==> config.mk <==
export PLATFORM = asap7
export DESIGN_NAME = multicycle_datapath
export DESIGN_NICKNAME = d
export VERILOG_FILES = /design/src/rtl/multicycle_datapath.sv
export SDC_FILE = /design/constraint.sdc
export NUM_CORES = 1
export LEC_CHECK = 0
export BUFFER_PORTS_ARGS = -buffer_cell BUFx3_ASAP7_75t_R
export CORE_ASPECT_RATIO = 0.9
export CORE_MARGIN = 0.5
export CORE_UTILIZATION = 48
export CORNER = TC
export CTS_CLUSTER_SIZE = 16
export DETAILED_ROUTE_END_ITERATION = 8
export GPL_TIMING_DRIVEN = 1
export PLACE_DENSITY = 0.76
export SLEW_MARGIN = 20
export SYNTH_ARGS = -nofsm -noshare
export SYNTH_HDL_FRONTEND = slang
export SYNTH_SLANG_ARGS = --single-unit
==> constraint.sdc <==
# times in ps, capacitances in fF
create_clock -name clock -period 543 [get_ports clock]
set_input_delay 54.3 -clock clock [delete_from_list [all_inputs] [get_ports clock]]
set_output_delay 54.3 -clock clock [all_outputs]
set_load 1 [all_outputs]
==> src/rtl/multicycle_datapath.sv <==
// Accumulating datapath driven by the multicycle control unit: R = A +/- B +/- C +/- D
// over four clocked steps, with sticky overflow and control-sequence checking.
module multicycle_datapath #(
  parameter int unsigned WIDTH = 8
) (
  input  logic             clock,
  input  logic             reset,
  input  logic             ctrl_valid,
  input  logic             s0,
  input  logic             s1,
  input  logic             s2,
  input  logic             add_or_sub,
  input  logic             done,
  input  logic             opnd_wr,
  input  logic [1:0]       opnd_sel,
  input  logic [WIDTH-1:0] opnd_data,
  output logic [WIDTH-1:0] result,
  output logic             result_valid,
  output logic             ovf,
  output logic             busy,
  output logic             proto_err,
  output logic             wr_err
);

  localparam int unsigned CNT_W = 3;

  logic [WIDTH-1:0] a, b, c, d, acc;
  logic [CNT_W-1:0] step_cnt;

  logic [WIDTH-1:0] op_c, eff_c, sum_c;
  logic [CNT_W-1:0] expect_c;
  logic             illegal_c, ovf_c;

  // Operand select, expected step position and add/subtract with overflow detect
  always_comb begin
    op_c      = b;
    expect_c  = CNT_W'(1);
    illegal_c = 1'b0;
    case ({s2, s1})
      2'b00:   begin op_c = b; expect_c = CNT_W'(1); end
      2'b01:   begin op_c = c; expect_c = CNT_W'(2); end
      2'b10:   begin op_c = d; expect_c = CNT_W'(3); end
      default: illegal_c = 1'b1;
    endcase
    eff_c = add_or_sub ? op_c : ~op_c;
    sum_c = acc + eff_c + {{(WIDTH-1){1'b0}}, ~add_or_sub};
    ovf_c = (acc[WIDTH-1] == eff_c[WIDTH-1]) && (sum_c[WIDTH-1] != acc[WIDTH-1]);
  end

  always_ff @(posedge clock) begin
    if (reset) begin
      a            <= '0;
      b            <= '0;
      c            <= '0;
      d            <= '0;
      acc          <= '0;
      result       <= '0;
      step_cnt     <= '0;
      result_valid <= 1'b0;
      ovf          <= 1'b0;
      busy         <= 1'b0;
      proto_err    <= 1'b0;
      wr_err       <= 1'b0;
    end else begin
      result_valid <= 1'b0;
      wr_err       <= 1'b0;

      // done outranks any step presented in the same cycle
      if (done) begin
        if (busy) begin
          result       <= acc;
          result_valid <= 1'b1;
          busy         <= 1'b0;
          step_cnt     <= '0;
          if (step_cnt != CNT_W'(4)) proto_err <= 1'b1;
        end
      end else if (ctrl_valid) begin
        if (!s0) begin
          acc       <= a;
          step_cnt  <= CNT_W'(1);
          busy      <= 1'b1;
          ovf       <= 1'b0;
          proto_err <= 1'b0;
        end else if (illegal_c || (step_cnt != expect_c)) begin
          proto_err <= 1'b1;
        end else begin
          acc      <= sum_c;
          step_cnt <= step_cnt + CNT_W'(1);
          if (ovf_c) ovf <= 1'b1;
        end
      end

      // Operand registers are frozen while a sequence is running
      if (opnd_wr) begin
        if (busy) begin
          wr_err <= 1'b1;
        end else begin
          case (opnd_sel)
            2'd0:    a <= opnd_data;
            2'd1:    b <= opnd_data;
            2'd2:    c <= opnd_data;
            default: d <= opnd_data;
          endcase
        end
      end
    end
  end

endmodule

==> results.json, run 1 <==
{
  "dieWidth_um": 11.28,
  "critPathKind": "register to register",
  "startpoint": "d[1]",
  "rows": 34,
  "yosys_warnings": 1,
  "wl_per_cell_um": 1.866,
  "drc": 0,
  "num_vias": 3174,
  "cts_tree": "done",
  "setup_violations": 0,
  "netlist_instances": 354,
  "synth_seq_cells": 56,
  "power_density_nw_per_um2": 5362,
  "start_util": 0.4871,
  "clock-root-buffer": "BUFx2",
  "syn-num-nets": 375,
  "cpPeakStageDelay_ps": 64,
  "r2r-start": "d[1]",
  "syn_area_per_cell_um2": 0.1289,
  "tightestPinTransition_ps": 139.1,
  "hp-class": "primary input to register",
  "place_congestion": 0.5703,
  "ys_types": 38,
  "yosysSeqAreaShare": 0.3578,
  "pwr-share-clk": 0.283,
  "slew_headroom": 0.5653,
  "worstPathCellList": "INVx1, AND3x1, OR5x1, OA221x2, OA21x2, FAx1, INVx1, MAJx2, MAJx2, XNOR2x2, NOR3x1, AO21x1, AOI21x1",
  "grt_start_max_net_pins": 35,
  "critical_path_required_ps": 588,
  "final_common_cell": "DFFHQNx1",
  "syn_area_um2": 45.64,
  "io_pins": 32,
  "synth_area_leader_cell": "DFFHQNx1",
  "drt_iter0_drc": 67,
  "wl_um": 819,
  "irDropWorstVdd_v": 0.002371,
  "most-common-layout-cells": "DFFHQNx1 (56), OA211x2 (50), NAND2x1 (42), INVx1 (40), BUFx3 (32)",
  "antenna_cells": 0,
  "worst_clock_skew_ps": 6.207,
  "post-cts-setup-buffer-count": 0,
  "hpwlAfterDp_um": 621.8,
  "cp-start-kind": "register",
  "synth-async-reset-ratio": 0,
  "finalSetupTns_ps": 0,
  "fp.dieH_um": 10.25,
  "total_power_w": 0.0002664,
  "grt.overflow.total": 0,
  "postRouteAntennaNets": 0,
  "clkTransAtPathRegs_ps": 50,
  "syn_to_final_growth_pct": 8.883,
  "worstPathMaxFanout": 3,
  "die-area_um2": 115.6,
  "clock_path_buffers": 2,
  "clock_latency_ps": 60,
  "grt_pass1_wl_um": 1326,
  "drive_gt1_frac": 0.3935,
  "p_seq_frac": 0.501,
  "leakage_nw": 43.83,
  "fin_nets": 391,
  "fin_ws_ps": 122.3,
  "cts_resized": 0,
  "crit_path_end_kind": "register",
  "grtUsageTotal": 0.09076,
  "cts_sinks": 56,
  "synth_top_area_share": 0.3578,
  "firstDrtPassIters": 4,
  "synth_ff_type": "DFFHQNx1",
  "ys_top_cells_by_area": "DFFHQNx1 (36%), OA211x2 (13%), NAND2x1 (8.1%)",
  "grt_pass1_vias": 2809,
  "period_needed_ps": 420.7,
  "pre_cts_ws_ps": 62.45,
  "post-route-util": 0.5303,
  "p_switching_w": 0.00007157,
  "swShare": 0.2686,
  "crit_path_top_delay_cell": "DFFHQNx1",
  "outcome": "completed",
  "cts_htree_levels": 2,
  "fmax_ghz": 2.377,
  "final_max_slew_viol_count": 0,
  "maxCapViolations": 0,
  "ctsHoldBuffers": 0,
  "finalHoldViolCount": 0,
  "min_period_over_period": 0.7749,
  "p_comb_frac": 0.215,
  "worstPathArrival_ps": 466,
  "hold_start": "opnd_wr",
  "cts_buffers": 5,
  "viasPerCell": 7.230,
  "portBuffers": 31,
  "core_area_um2": 93.69,
  "rsz0062_at_grt": "no",
  "power.internal_w": 0.0001948
}
==> cell families after synthesis <==
logic type,after synthesis,synth area share
XOR/XNOR,17,0.06006
buffers and inverters,65,0.08083
AND/OR/NAND/NOR,108,0.2157
flip-flops,56,0.3578
AO/OA/AOI/OAI,104,0.2709
adder cells (fa/ha/maj),4,0.01470
==> cell usage after synthesis (2+ instances only) <==
cell type / count
AND2x2: 5
NAND3x1: 2
AOI21x1: 5
DFFHQNx1: 56
NOR2x1: 6
FAx1: 2
NAND2x1: 42
INVx1: 40
AND3x1: 14
OA221x2: 2
OR3x1: 20
OA21x2: 11
MAJx2: 2
AND4x1: 3
OA211x2: 50
AOI211x1: 2
OAI21x1: 3
AND5x1: 2
XOR2x2: 2
OA31x2: 3
OR5x1: 2
AO221x1: 3
OR2x2: 10
AO21x1: 19
XNOR2x2: 14
OA22x2: 3
BUFx2: 20
==> power by group through the flow <==
| stage | clock network, W | logic, W | registers, W |
|---|---|---|---|
| after detailed placement | 0 | 0.0000571 | 0.000139 |
| after floorplan | 0 | 0.0000507 | 0.000138 |
| final | 0.0000754 | 0.0000574 | 0.000134 |
| after global placement | 0 | 0.0000563 | 0.000139 |
| after global routing | 0.0000789 | 0.0000600 | 0.000134 |
| after CTS | 0.0000761 | 0.0000573 | 0.000134 |
==> area by class of cell <==
type	count	area, um^2
Fill cell	479	44.00
Multi-Input combinational cell	233	25.62
Sequential cell	56	16.33
Timing Repair Buffer	32	2.799
Tap cell	68	1.983
Inverter	42	1.881
Clock buffer	7	1.006
Clock inverter	1	0.07290
==> metrics by stage <==
stage,instances,hold WS [ps],instance area [um^2]
6_report,439,6.416,49.69
5_1_grt,439,1.675,49.69
4_1_cts,439,4.333,49.69
3_5_place_dp,431,53.37,48.61
3_3_place_gp,431,52.21,48.61
2_1_floorplan,354,50.55,45.64
==> metal layers <==
metal  GRT usage  up-vias  wire length [um]
M2        0.2387     1749               370
M4       0.01980       16                57
M3        0.1671      148               378
M7             0        -                 0
M5       0.01655        0                12
M6             0        0                 0
M1             -     1261                 -
==> path summary, 6_finish.rpt <==
kind / cells past startpoint / end / slack (ps)
min: 2 / wr_err / 6
max reg2reg: 13 / acc[6] / 122
max: 13 / acc[6] / 122
min reg2reg: 1 / ovf / 51
==> critical path, delay by kind of cell (launching register included) <==
family	cells	cell delay, ps
AO/OA/AOI/OAI	4	98
buffers and inverters	2	32
adder cells (fa/ha/maj)	3	90
flip-flops	1	64
XOR/XNOR	1	31
AND/OR/NAND/NOR	3	89
==> registers in the layout (all words and copies together), names as in the netlist <==
register      flops
a                 8
acc               8
b                 8
busy              1
c                 8
d                 8
ovf               1
proto_err         1
result            8
result_valid      1
step_cnt          3
wr_err            1
Power figures use the tool's default switching activity.
==> run 2: changes to the inputs <==
--- a/config.mk
+++ b/config.mk
@@ -5,6 +5,7 @@
 export SDC_FILE = /design/constraint.sdc
 export NUM_CORES = 1
 export LEC_CHECK = 0
+export ABC_AREA = 1
 export BUFFER_PORTS_ARGS = -buffer_cell BUFx3_ASAP7_75t_R
 export CORE_ASPECT_RATIO = 0.9
 export CORE_MARGIN = 0.5
==> constraint.sdc (replaced) <==
# times in ps, capacitances in fF
create_clock -name clock -period 430 [get_ports clock]
set_input_delay 43 -clock clock [delete_from_list [all_inputs] [get_ports clock]]
set_output_delay 43 -clock clock [all_outputs]
set_load 1 [all_outputs]
==> results.json, run 2 <==
{
  "drive_gt1_frac": 0.3341,
  "drc": 0,
  "portBuffers": 31,
  "rsz0062_at_grt": "no",
  "die-area_um2": 122.0,
  "io_pins": 32,
  "synth_area_leader_cell": "DFFHQNx1",
  "min_period_over_period": 0.8391,
  "maxCapViolations": 0,
  "post-route-util": 0.5319,
  "period_needed_ps": 360.8,
  "grt_pass1_wl_um": 1430,
  "leakage_nw": 45.39,
  "slew_headroom": 0.5466,
  "place_congestion": 0.5612,
  "total_power_w": 0.0003169,
  "viasPerCell": 6.783,
  "fp.dieH_um": 10.53,
  "critPathKind": "register to register",
  "tightestPinTransition_ps": 145.1,
  "worstPathMaxFanout": 3,
  "dieWidth_um": 11.59,
  "num_vias": 3317,
  "grt.overflow.total": 0,
  "synth-async-reset-ratio": 0,
  "antenna_cells": 0,
  "hp-class": "primary input to register",
  "yosys_warnings": 1,
  "worst_clock_skew_ps": 6.530,
  "netlist_instances": 390,
  "core_area_um2": 99.51,
  "syn-num-nets": 411,
  "instances_no_fill": 489,
  "fillers": 502,
  "ys_top_cells_by_count": "NAND2x1 (62), DFFHQNx1 (56), INVx1 (51)",
  "cts_buffers": 5,
  "ys_types": 29,
  "worstPathArrival_ps": 409,
  "syn_area_per_cell_um2": 0.1241,
  "outcome": "completed",
  "synth.most_common_cell": "NAND2x1",
  "synth_seq_cells": 56,
  "synth_ff_type": "DFFHQNx1",
  "fin_nets": 439,
  "grtUsageTotal": 0.08898,
  "rrSetupSlack_ps": 69,
  "clock-root-buffer": "BUFx2",
  "post-cts-setup-buffer-count": 0,
  "clkTransAtPathRegs_ps": 53,
  "yosysSeqAreaShare": 0.3373,
  "hpwlAfterDp_um": 656.5,
  "clock_path_buffers": 2,
  "most-common-layout-cells": "NAND2x1 (62), DFFHQNx1 (56), INVx1 (51), OA211x2 (37), BUFx3 (35)",
  "finalHoldViolCount": 0,
  "synth_top_area_share": 0.3373,
  "final_max_slew_viol_count": 0,
  "setup_violations": 0,
  "critical_path_required_ps": 478,
  "crit_path_end_kind": "register",
  "rows": 35,
  "wl_um": 837,
  "syn_area_um2": 48.41,
  "grt_pass1_vias": 3150,
  "ys_top_cells_by_area": "DFFHQNx1 (34%), NAND2x1 (11%), OA211x2 (8.9%)",
  "cts_tree": "done",
  "final_common_cell": "NAND2x1",
  "power_density_nw_per_um2": 5987,
  "drt_iter0_drc": 69,
  "cts_sinks": 56,
  "grt_start_max_net_pins": 40,
  "cp-start-kind": "register",
  "syn_to_final_growth_pct": 9.336,
  "cts_htree_levels": 2,
  "finalSetupTns_ps": 0,
  "start_util": 0.4865,
  "fmax_ghz": 2.772,
  "dp_cells": 478,
  "irDropWorstVdd_v": 0.002580,
  "postRouteAntennaNets": 0,
  "firstDrtPassIters": 3,
  "clock_latency_ps": 62,
  "wl_per_cell_um": 1.712
}
-- run 2: cell type report --
cell class | count | area [um^2] | share of cell area
Tap cell | 70 | 2.041 | 0.03857
Multi-Input combinational cell | 261 | 28.11 | 0.5311
Clock inverter | 2 | 0.1895 | 0.003581
Inverter | 56 | 2.537 | 0.04793
Sequential cell | 56 | 16.33 | 0.3085
Timing Repair Buffer | 38 | 3.281 | 0.06198
Clock buffer | 6 | 0.4374 | 0.008264
-- run 2: power breakdown --
| group | total, W | switching (W) | internal [W] |
|---|---|---|---|
| Combinational | 0.0000784 | 0.0000428 | 0.0000355 |
| Clock | 0.0000684 | 0.0000514 | 0.0000171 |
| Sequential | 0.000170 | 0.00000730 | 0.000163 |
| Total | 0.000317 | 0.000101 | 0.000215 |
-- run 2: stage by stage --
stage	hold WS [ps]	area, um^2	worst slack (ps)
after floorplan	46.29	48.41	37.89
after global placement	53.07	52.08	22.77
after detailed placement	53.84	52.08	19.19
after CTS	3.200	52.93	73.03
after global routing	2.726	52.93	57.05
final	4.351	52.93	69.20
-- run 2: timing repair --
action,in CTS,in global routing
endpoints found under the hold margin,5,0
resized for setup,0,0
hold buffers,3,0
-- run 2: kinds of logic (layout without fill, tap and decap cells) --
logic type / count (synthesis) / count (layout) / share of synthesized area
DFF: 56 / 56 / 0.3373
adders and majority gates: 2 / 2 / 0.008434
AOI/OAI and AO/OA: 119 / 119 / 0.2759
xor gates and xnor gates: 8 / 8 / 0.02651
buffers and inverters: 73 / 102 / 0.08193
and+or+nand+nor: 132 / 132 / 0.2699
-- run 2: per-layer routing --
metal  routed length [um]  GRT usage  up-vias
M1                      -          -     1340
M5                     16    0.01546        0
M7                      0          0        -
M6                      0          0        0
M4                     51    0.02102       25
M3                    397     0.1743      140
M2                    372     0.2215     1812
-- run 2: critical path: stages (launching register included) --
cell,delay (ps)
DFFHQNx1,67
INVx1,19
AOI22x1,18
AO21x1,35
AOI21x1,16
NOR2x1,16
OAI21x1,23
INVx1,17
FAx1,31
NAND2x1,18
AOI21x1,15
XNOR2x2,36
AO21x1,22
AOI21x1,12
-- run 2: path summary, 6_finish.rpt --
check / start / endpoint / depth (start not counted)
setup / recovery: d[1] / acc[6] / 13
hold / removal: reset / acc[6] / 3
setup reg to reg: d[1] / acc[6] / 13
hold reg to reg: ovf / ovf / 1
